--- src/rtl/irq_ctrl.sv ---
// Interrupt concentrator: per-source level/edge latch, mask, and a 4-word register window on the bridge bus.
// Optional IRQ_SYNC_EN inserts a two-flop synchronizer on irq_in (3-cycle input-to-HWInt latency).
module irq_ctrl #(
  parameter int          N_SRC = 6,
  parameter logic [31:0] BASE  = 32'h0000_7F20
) (
  input  logic             clk,
  input  logic             reset,
  input  logic [31:2]      Addr,
  input  logic             WE,
  input  logic [31:0]      Din,
  output logic [31:0]      Dout,
  input  logic [N_SRC-1:0] irq_in,
  output logic [N_SRC-1:0] HWInt,
  output logic             irq_out
);

  logic [N_SRC-1:0] r_pend, r_mask, r_mode, r_prev;
  logic [N_SRC-1:0] w_s, w_rise, w_clr, w_pend_nxt;
  logic             w_hit, w_wr;
  logic [1:0]       w_idx;
  logic [4:0]       w_low;
  logic             w_unused;

  assign w_hit    = (Addr[31:4] == BASE[31:4]);
  assign w_idx    = Addr[3:2];
  assign w_wr     = w_hit & WE;
  assign w_unused = ^Din;

`ifdef IRQ_SYNC_EN
  logic [N_SRC-1:0] r_sync1, r_sync2;

  always_ff @(posedge clk or posedge reset) begin
    if (reset) begin
      r_sync1 <= '0;
      r_sync2 <= '0;
    end else begin
      r_sync1 <= irq_in;
      r_sync2 <= r_sync1;
    end
  end

  assign w_s = r_sync2;
`else
  assign w_s = irq_in;
`endif

  // Clear only affects edge bits; a rising edge on the same cycle wins over the clear.
  assign w_clr      = (w_wr && w_idx == 2'd0) ? Din[N_SRC-1:0] : '0;
  assign w_rise     = w_s & ~r_prev;
  assign w_pend_nxt = (r_mode & ((r_pend & ~w_clr) | w_rise)) | (~r_mode & w_s);

  always_ff @(posedge clk or posedge reset) begin
    if (reset) begin
      r_pend <= '0;
      r_mask <= '0;
      r_mode <= '0;
      r_prev <= '0;
    end else begin
      r_prev <= w_s;
      r_pend <= w_pend_nxt;
      if (w_wr && w_idx == 2'd1) r_mask <= Din[N_SRC-1:0];
      if (w_wr && w_idx == 2'd2) r_mode <= Din[N_SRC-1:0];
    end
  end

  assign HWInt   = r_pend & r_mask;
  assign irq_out = |HWInt;

  // Scan downward so the lowest set index is the last one written.
  always_comb begin
    w_low = '0;
    for (int i = N_SRC - 1; i >= 0; i--)
      if (HWInt[i]) w_low = 5'(i);
  end

  always_comb begin
    Dout = '0;
    if (w_hit) begin
      case (w_idx)
        2'd0: Dout[N_SRC-1:0] = r_pend;
        2'd1: Dout[N_SRC-1:0] = r_mask;
        2'd2: Dout[N_SRC-1:0] = r_mode;
        default: Dout = {irq_out, 26'd0, w_low};
      endcase
    end
  end

endmodule

--- config.mk ---
export PLATFORM = ihp-sg13g2
export DESIGN_NAME = irq_ctrl
export DESIGN_NICKNAME = d
export VERILOG_FILES = /design/src/rtl/irq_ctrl.sv
export SDC_FILE = /design/constraint.sdc
export NUM_CORES = 1
export LEC_CHECK = 0
export ABC_AREA = 1
export BUFFER_PORTS_ARGS = -buffer_cell sg13g2_buf_1
export CORE_UTILIZATION = 48
export DETAILED_ROUTE_END_ITERATION = 8
export MAX_ROUTING_LAYER = Metal4
export PLACE_DENSITY = 0.94
export RECOVER_POWER = 25
export SYNTH_ARGS = -nofsm -noshare
export SYNTH_HDL_FRONTEND = slang
export SYNTH_SLANG_ARGS = --single-unit
--- constraint.sdc ---
create_clock -name clk -period 1.7 [get_ports clk]
set_input_delay 0.255 -clock clk [delete_from_list [all_inputs] [get_ports clk]]
set_output_delay 0.255 -clock clk [all_outputs]
set_load 0.05 [all_outputs]
# After elaboration in Yosys (flattened, before gate mapping)
# Index checks and enable logic that the tools add are counted.
[op_classes]
n_eq_ne = 3
n_mux = 10
n_bitwise = 11
n_reduce_logical = 6
[ops]
columns = ["cell", "count"]
rows = [
  ["32-bit 2-to-1 mux", 1],
  ["6-bit bitwise AND", 5],
  ["28-bit by 11-bit equality test with 1-bit output, second input constant", 1],
  ["26-bit 2-to-1 mux", 1],
  ["5-bit 2-to-1 mux", 5],
  ["6-bit inverter", 3],
  ["6-bit case mux with 3 select lines", 1],
  ["6-bit OR", 2],
  ["6-bit 2-to-1 mux", 1],
  ["6-bit OR reduction", 1],
  ["1-bit logical AND", 3],
  ["3-bit 2-to-1 mux", 1],
  ["3-bit OR reduction", 1],
  ["2-bit by 1-bit equality test with 1-bit output, second input constant", 1],
  ["2-bit equality test, second input constant", 1],
  ["2-bit zero test", 1],
  ["1-bit bitwise AND", 1],
]
[word_totals]
reg_bits = 24
input_bits = 71
out_inout_bits = 39
elab_cells = 34

# Logic depth before layout (Yosys ltp)
# Gate-level depths: netlist of the first run.
[logic_depth]
ltp_word = 9
mapped_depth = 9
ltp_nobuf = 8

# Worst setup path after synthesis of the first run
# No wires, ideal clock.
[synth_timing]
path_kind = "flip-flop to output port"
startpoint = "reg r_pend[1]"
endpoint = "out Dout[31]"
arrival_ns = 1.183
t_required_ns = 1.445
path_slack_ns = 0.262
stages_incl_launch_ff = 7
path_buffers = 0
path_cell_list = "dfrbpq_1 -> nand2_1 -> inv_1 -> nor3_1 -> nand2_1 -> nand2b_1 -> nor2_1"
[synth_between]
elab_chain_cells = 4
[synth_lines]
columns = ["item", "line_no", "text"]
rows = [
  ["start: declaration", "18", "logic [N_SRC-1:0] r_pend, r_mask, r_mode, r_prev;"],
  ["start signal: assignment", "61", "r_pend <= w_pend_nxt;"],
  ["6-bit bitwise AND", "67", "assign HWInt = r_pend & r_mask;"],
  ["named net HWInt[1]", "14", "output logic [N_SRC-1:0] HWInt,"],
  ["6-bit OR reduction", "68", "assign irq_out = |HWInt;"],
  ["named net irq_out", "15", "output logic irq_out"],
  ["26-bit 2-to-1 mux", "80", "case (w_idx)"],
  ["32-bit 2-to-1 mux", "79", "if (w_hit) begin"],
  ["end: declaration", "12", "output logic [31:0] Dout,"],
]
# The timed path passes the listed nets, and every way through them passes these cells.

# Final worst setup path of the first run
[layout_timing]
startpoint = "in Addr[2] (netlist name)"
endpoint = "out Dout[5]"
[layout_between]
elab_chain_cells = 3
word_cells_on_any_way = 5
classes_between = "eq/ne: 2; mux: 2; reduce/logical: 1"
[layout_lines]
columns = ["item", "line_no", "text"]
rows = [
  ["start: declaration", "9", "input logic [31:2] Addr,"],
  ["2-bit equality test, or another cell as far along", "80", ""],
  ["6-bit case mux with 3 select lines *", "80", ""],
  ["32-bit 2-to-1 mux *", "79", ""],
]
# Every way passes the cells marked *; elsewhere a longest branch is shown, timed or not.

==> reports/metrics.yaml, run 1 <==
peakVddDrop_mv: 3.42
rrSetupSlack_ns: 1.19
synthTopCellsByArea: "dfrbpq_1, nand2_1, buf_1, nor2_2, inv_1"
rsz0062_at_grt: "false"
cts_resized: 0
min_to: "r_prev[2]$_DFF_PP0_"
n_antenna_cell: 0
mostFrequentLayoutCell: "buf_1"
relSlewSlack_pct: 85.6
cts_buffer_depth: 2
hold_path_class: "in -> reg"
postCtsSetupRepairBufs: 0
timing.rr.start: "r_mode[3]$_DFFE_PP0P_"
start_util_pct: 50.7
synth-seq-cells: 24
viasPerCell: 5.12
vias: 1448
tightest_slew_ns: 0.361
drtIter0Drc: 155
avgSynthCellArea_um2: 12.7
p_per_area_nw_per_um2: 345
clk_latency_ns: 0.19
drv_fanout: 0
finalSetupTns_ns: 0
final_cell_mix: "buf_1, nand2_1, inv_1, tielo, dfrbpq_1"
nets: 356
end_kind: "output port"
clock_skew_ns: 0.00160
area_delta_synth_final_pct: 19.2
netlist_area_um2: 2730
arrival_ns: 1.27
yosys.area.top_type: "dfrbpq_1"
io-pin-count: 110
whs_path_depth: 1
io_buffers: 58
coreArea_um2: 5380
cp_max_fo: 8
wirelength_um: 6220
clock-sinks: 24
synthCells: 214
ff2ff_path_depth: 4
rows: 19
gp_congestion: 0.672
route.detailed.drc: 0
placed_cell_area_um2: 3180
fillers: 315
yosys_warnings: 1
dp_slack_ns: 0.202
grt_pass1_vias: 1451
grt_max_degree: 9
r2r_end: "r_pend[3]$_DFF_PP0_"
ys_seq_area_share_pct: 43.1
status: "completed"
path_clk_slew_ns: 0.04
postRouteAntennaNets: 0
path_class: "in -> out"
dieArea_um2: 12200
min_period_ns: 1.52
fin_area_um2: 3250
fin_crit_sh_pct: 89.6
globalRouteTotalUtil_pct: 9.97
yosysTopAreaCellShare_pct: 43.1
die_w_um: 110
fmax_ghz: 0.656
grt.overflow.total: 0
critical_path_required_ns: 1.44
finalSetupViolations: 0
seq_area_um2: 1180
hp-start: "irq_in[2]"
drv_cap: 0
cts_htree_levels: 2
drive_above_1_share_pct: 11.3
routedWlPerCell_um: 22.0
tap_cells: 0
antenna_found_initial: 0
p_leak_uw: 0.140
root_buffer: "buf_4"
hold_viol_final: 0
cts_tree: "done"
multiInputGateArea_um2: 1150
setup_slack_ns: 0.177
cts_buffers: 5
cts_hold_buf: 0
hpwl_um: 5180
crit_path_start_kind: "input pin"
grt_pass1_wl_um: 9440
final_util_pct: 60.4
slew_viol_final: 0
ys_types: 20
drtPass1Iterations: 4
die_y_um: 110
report_power, final:
group          internal [uW]  switching (uW)
Combinational           28.8            98.4
Sequential               766            4.89
Clock                    108             114
Total                    903             217
area by class of cell:
class	instances	share of cell area, %
clock buffer	5	2.23
timing repair buffer	68	15.2
sequential	24	36.2
multi-input combinational	131	35.3
inverter	30	5.42
tie	25	5.58
cells in the mapped netlist, drive strengths merged:
cell type / number
a21oi: 6
a221oi: 3
a22oi: 3
buf: 28
dfrbpq: 24
inv: 30
nand2: 66
nand2b: 1
nand3: 4
nand4: 7
nor2: 21
nor2b: 1
nor3: 4
o21ai: 15
tielo: 1
per-layer routing:
metal / vias up / GRT usage, % / wire, um
Metal1: 786 / - / -
Metal4: 0 / 0 / 164
Metal2: 617 / 17.9 / 3180
Metal5: - / - / 0
Metal3: 45 / 11.5 / 2870
worst max-delay path by stage:
stage / from / to
after floorplan: r_pend[1]$_DFF_PP0_ / Dout[31]
after global placement: Addr[2] / Dout[5]
after detailed placement: Addr[2] / Dout[4]
after CTS: Addr[2] / Dout[5]
after global routing: Addr[2] / Dout[5]
final: Addr[2] / Dout[5]
metrics by stage:
step	power, uW	hold slack [ns]	instances
global route	1160	0.136	283
floorplan	873	0.275	238
finish	1120	0.151	283
CTS	1120	0.147	283
global placement	900	0.288	278
detailed placement	903	0.294	278
critical path, cell delays in order:
cell     delay, ns
buf_1         0.10
nor2_1        0.31
buf_2         0.20
a22oi_1       0.08
a21oi_1       0.10
buf_1         0.22
logic make-up (layout without fill, tap and decap cells):
kind of cell	Yosys count	in the layout	synth area share, %
AOI/OAI and AO/OA	27	27	9.78
and+or+nand+nor	104	104	32.4
other	1	25	0.266
DFF	24	24	43.1
buffers and inverters	58	103	14.4
registers in the layout, indices dropped and copies added (netlist names):
| signal | cells |
|---|---|
| r_mode | 6 |
| r_mask | 6 |
| r_prev | 6 |
| r_pend | 6 |
(Power assumes the default switching activity.)
==> run 2: changes to the inputs <==
--- a/config.mk
+++ b/config.mk
@@ -8,10 +8,11 @@
 export ABC_AREA = 1
 export BUFFER_PORTS_ARGS = -buffer_cell sg13g2_buf_1
-export CORE_UTILIZATION = 48
+export CORE_UTILIZATION = 43
 export DETAILED_ROUTE_END_ITERATION = 8
 export MAX_ROUTING_LAYER = Metal4
-export PLACE_DENSITY = 0.94
+export PLACE_DENSITY = 0.86
 export RECOVER_POWER = 25
 export SYNTH_ARGS = -nofsm -noshare
 export SYNTH_HDL_FRONTEND = slang
 export SYNTH_SLANG_ARGS = --single-unit
+export TNS_END_PERCENT = 20
==> constraint.sdc (replaced) <==
create_clock -name clk -period 1.7 [get_ports clk]
set_input_delay 0.34 -clock clk [delete_from_list [all_inputs] [get_ports clk]]
set_output_delay 0.34 -clock clk [all_outputs]
set_load 0.05 [all_outputs]
==> run 2 against run 1 <==
Net effect: via count fell by 1.7%; design area rose by 3.7%; total power rose by 0.19%.
==> reports/metrics.yaml, run 2 (same netlist as run 1, synthesis figures left out) <==
cp_max_fo: 7
pwr-share-seq_pct: 68.6
antenna_found_initial: 0
whs_path_depth: 1
nets: 357
peakVddDrop_mv: 3.12
dp_slack_ns: 0.132
grt_pass1_wl_um: 9300
coreArea_um2: 5990
io_buffers: 58
drv_fanout: 0
hp-start: "irq_in[1]"
end_kind: "output port"
cts_tree: "done"
viasPerCell: 5.01
die_w_um: 115
drtIter0Drc: 128
relSlewSlack_pct: 89.9
hpwl_um: 5260
crit_chain: "buf_1 -> nor2_2 -> nand2_1 -> nor3_1 -> nand4_1 -> buf_1 -> a21oi_1 -> buf_8"
drive_above_1_share_pct: 13.4
vias: 1424
io-pin-count: 110
start_util_pct: 45.5
drtPass1Iterations: 4
cts_resized: 0
ff2ff_path_depth: 4
tightest_slew_ns: 0.254
finalSetupViolations: 0
route.detailed.drc: 0
arrival_ns: 1.24
n_antenna_cell: 0
tap_cells: 0
cts_htree_levels: 2
clock-sinks: 24
fillers: 343
postRouteAntennaNets: 0
wl_metal4_um: 147
critPathBufInv: 3
critical_path.max_stage_delay_ns: 0.18
rrSetupSlack_ns: 1.16
comb_power_share_pct: 11.3
grt_pass1_vias: 1509
fin_area_um2: 3370
die_y_um: 115
final_util_pct: 56.3
hold_path_class: "in -> reg"
slowest_stage: "a21oi_1"
p_per_area_nw_per_um2: 333
dr_wl_metal3_um: 2930
drv_cap: 0
path_class: "in -> out"
grt_max_degree: 9
clock_power_share_pct: 20.1
wirelength_um: 6200
fmax_ghz: 0.634
min_period_ns: 1.58
crit_path_start_kind: "input pin"
gp_congestion: 0.616
cts_buffer_depth: 2
final_cell_mix: "buf_1, nand2_1, inv_1, tielo, dfrbpq_1"
path_clk_slew_ns: 0.04
finalSetupTns_ns: 0
clock_skew_ns: 0.00304
fin_crit_sh_pct: 92.8
status: "completed"
placed_cell_area_um2: 3300
p_sw_share_pct: 19.5
clk_latency_ns: 0.19
setup_slack_ns: 0.122
cts_hold_buf: 0
r2r_end: "r_pend[2]$_DFF_PP0_"
power_switching_uw: 219
grt.overflow.total: 0
critical_path_required_ns: 1.36
rows: 20
globalRouteTotalUtil_pct: 8.93
p_int_uw: 903
timing.rr.start: "r_mode[2]$_DFFE_PP0P_"
rsz0062_at_grt: "false"
root_buffer: "buf_4"
crit_path_frequent_cell: "buf_1"
slew_viol_final: 0
min_to: "r_prev[1]$_DFF_PP0_"
cts_buffers: 5
routedWlPerCell_um: 21.8
fin_hold_ws_ns: 0.236
mostFrequentLayoutCell: "buf_1"
p_leak_uw: 0.178
wl_metal2_um: 3120
critPathTopFamily: "buffers and inverters"
area_delta_synth_final_pct: 23.6
postCtsSetupRepairBufs: 0
hold_viol_final: 0
dieArea_um2: 13100
run 2: through the flow:
step,total power [uW],std cells
after CTS,1130,284
after global placement,900,279
after global routing,1160,284
final,1120,284
after detailed placement,903,279
after floorplan,873,238
run 2: cell type report:
cell class | count | area [um^2] | area share (%)
Sequential cell | 24 | 1180 | 34.9
Multi-Input combinational cell | 131 | 1150 | 34.1
Timing Repair Buffer | 69 | 615 | 18.3
Tie cell | 25 | 181 | 5.39
Inverter | 30 | 176 | 5.22
Clock buffer | 5 | 72.6 | 2.15
run 2: worst max path at each step:
stage / from / endpoint / slack, ns / depth (start not counted)
after global placement: Addr[24] / Dout[0] / 0.15 / 8
after CTS: Addr[26] / Dout[0] / 0.12 / 8
after detailed placement: Addr[24] / Dout[0] / 0.13 / 8
after global routing: Addr[26] / Dout[0] / 0.02 / 8
final: Addr[24] / Dout[0] / 0.12 / 8
after floorplan: Addr[24] / Dout[0] / 0.14 / 5
run 2: power groups by stage:
stage               registers [uW]  clock network, uW  logic [uW]
finish                         770                225         127
global route                   770                252         137
CTS                            770                232         124
detailed placement             779                  0         124
global placement               779                  0         122
floorplan                      777                  0        95.4
run 2: per-layer routing:
layer | GRT usage, % | part of all wire (%)
Metal5 | - | 0
Metal4 | 0 | 2.4
Metal3 | 10.8 | 47
Metal2 | 15.4 | 50
==> run 3: changes to the inputs <==
- CELL_PAD_IN_SITES_DETAIL_PLACEMENT: default -> 1
- CELL_PAD_IN_SITES_GLOBAL_PLACEMENT: default -> 2
- CORE_UTILIZATION: 43 -> 26
- PLACE_DENSITY: 0.86 -> 0.95
==> run 3 against run 2 <==
Net effect: global-route usage decreased by 2.0 points; total power increased by 0.45%; register-to-register slack about the same; clock power is 2% higher; count of clock-buffer cells in the layout stayed put; non-clock buffer count is 2 higher; final cell count rose by 0.70%; critical path type unchanged; largest power group unchanged.
==> reports/metrics.yaml, run 3 (same netlist as run 1, synthesis figures left out) <==
top_usage_layer: "Metal2"
dieArea_um2: 18900
final_util_pct: 33.9
status: "completed"
path_clk_slew_ns: 0.05
finalSetupViolations: 0
area_delta_synth_final_pct: 24.2
clock_skew_ns: 0.00185
cp_max_fo: 7
die_w_um: 137
crit_path_start_kind: "input pin"
cts_buffer_depth: 2
rsz0062_at_grt: "true"
drtPass1Iterations: 4
grt_pass1_vias: 1629
mostFrequentLayoutCell: "buf_1"
relSlewSlack_pct: 90.0
cts_buffers: 5
io-pin-count: 110
drive_above_1_share_pct: 13.6
root_buffer: "buf_4"
p_per_area_nw_per_um2: 333
viasPerCell: 5.07
postCtsSetupRepairBufs: 0
crit_path_frequent_cell: "buf_1"
final_cell_mix: "buf_1, nand2_1, inv_1, tielo, dfrbpq_1"
cts_resized: 0
fmax_ghz: 0.632
hold_path_class: "in -> reg"
cts_hold_buf: 0
crit_chain: "buf_1 -> nor2_2 -> nand2_2 -> nor3_1 -> nand4_1 -> buf_1 -> a21oi_1 -> buf_8"
slew_viol_final: 0
globalRouteTotalUtil_pct: 6.95
min_period_ns: 1.58
critical_path_required_ns: 1.36
slowest_stage: "buf_1"
rows: 26
end_kind: "output port"
drtIter0Drc: 50
grt.overflow.total: 0
metal4_usage_pct: 0.122
nets: 359
tightest_slew_ns: 0.251
clock-sinks: 24
wirelength_um: 6780
grt_pass1_wl_um: 10600
drv_cap: 0
hpwl_um: 5830
tap_cells: 0
peakVddDrop_mv: 3.31
clk_latency_ns: 0.19
start_util_pct: 27.2
die_y_um: 137
vias: 1449
fin_hold_ws_ns: 0.236
multiInputGateArea_um2: 1150
arrival_ns: 1.24
n_antenna_cell: 0
critPathTopFamily: "buffers and inverters"
p_leak_uw: 0.394
drv_fanout: 0
cts_htree_levels: 2
metal3_usage_pct: 8.67
critPathBufInv: 3
routedWlPerCell_um: 23.7
postRouteAntennaNets: 0
gp_congestion: 0.717
route.detailed.drc: 0
io_buffers: 58
coreArea_um2: 10000
fillers: 782
critical_path.max_stage_delay_ns: 0.18
hold_viol_final: 0
grt_max_degree: 9
power_uw: 1130
rrSetupSlack_ns: 1.16
fin_crit_sh_pct: 93.0
path_class: "in -> out"
cts_tree: "done"
seq_area_um2: 1180
antenna_found_initial: 0
grt.metal2_usage_pct: 11.5
[run 3: changes by cell type in the layout (fill, tap and decap cells not counted)]
cell	previous run	this run
buf_1	62	63
buf_2	0	1
[run 3: worst paths after layout]
path	to	from	cells after the start
max	Dout[4]	Addr[20]	8
min	r_prev[5]$_DFF_PP0_	irq_in[5]	1
max reg2reg	r_pend[1]$_DFF_PP0_	r_mode[1]$_DFFE_PP0P_	3
min reg2reg	r_mask[0]$_DFFE_PP0P_	r_mask[0]$_DFFE_PP0P_	2
min in group asynchronous	r_mode[0]$_DFFE_PP0P_	reset	2
max in group asynchronous	r_mode[4]$_DFFE_PP0P_	reset	4
[run 3: final cells by class]
| class | instances | share of cell area (%) |
|---|---|---|
| multi-input combinational | 131 | 33.9 |
| timing repair buffer | 71 | 18.6 |
| sequential | 24 | 34.7 |
| tie | 25 | 5.36 |
| clock buffer | 5 | 2.14 |
| inverter | 30 | 5.20 |
[run 3: through the flow]
step / setup slack, ns / instance area (um^2) / cells / TNS [ns]
5_1_grt: -0.00778 / 3390 / 286 / -0.00887
4_1_cts: 0.0856 / 3390 / 286 / 0
3_5_place_dp: 0.100 / 3310 / 281 / 0
3_3_place_gp: 0.126 / 3310 / 281 / 0
6_report: 0.119 / 3390 / 286 / 0
2_1_floorplan: 0.139 / 2900 / 238 / 0
[run 3: worst reg2reg max path: stages, from the launching register on]
cell and delay [ns]:
dfrbpq_1 0.20, inv_1 0.05, o21ai_1 0.11, nand2_1 0.07
[run 3: per-layer routing]
layer | wire length [um] | part of all wire [%]
Metal5 | 0 | 0
Metal4 | 104 | 1.5
Metal3 | 3350 | 49
Metal2 | 3330 | 49
[run 3: where the power goes]
part	internal, uW	total [uW]	switching [uW]
Combinational	29.8	128	98.2
Clock	109	229	120
Sequential	765	770	4.87
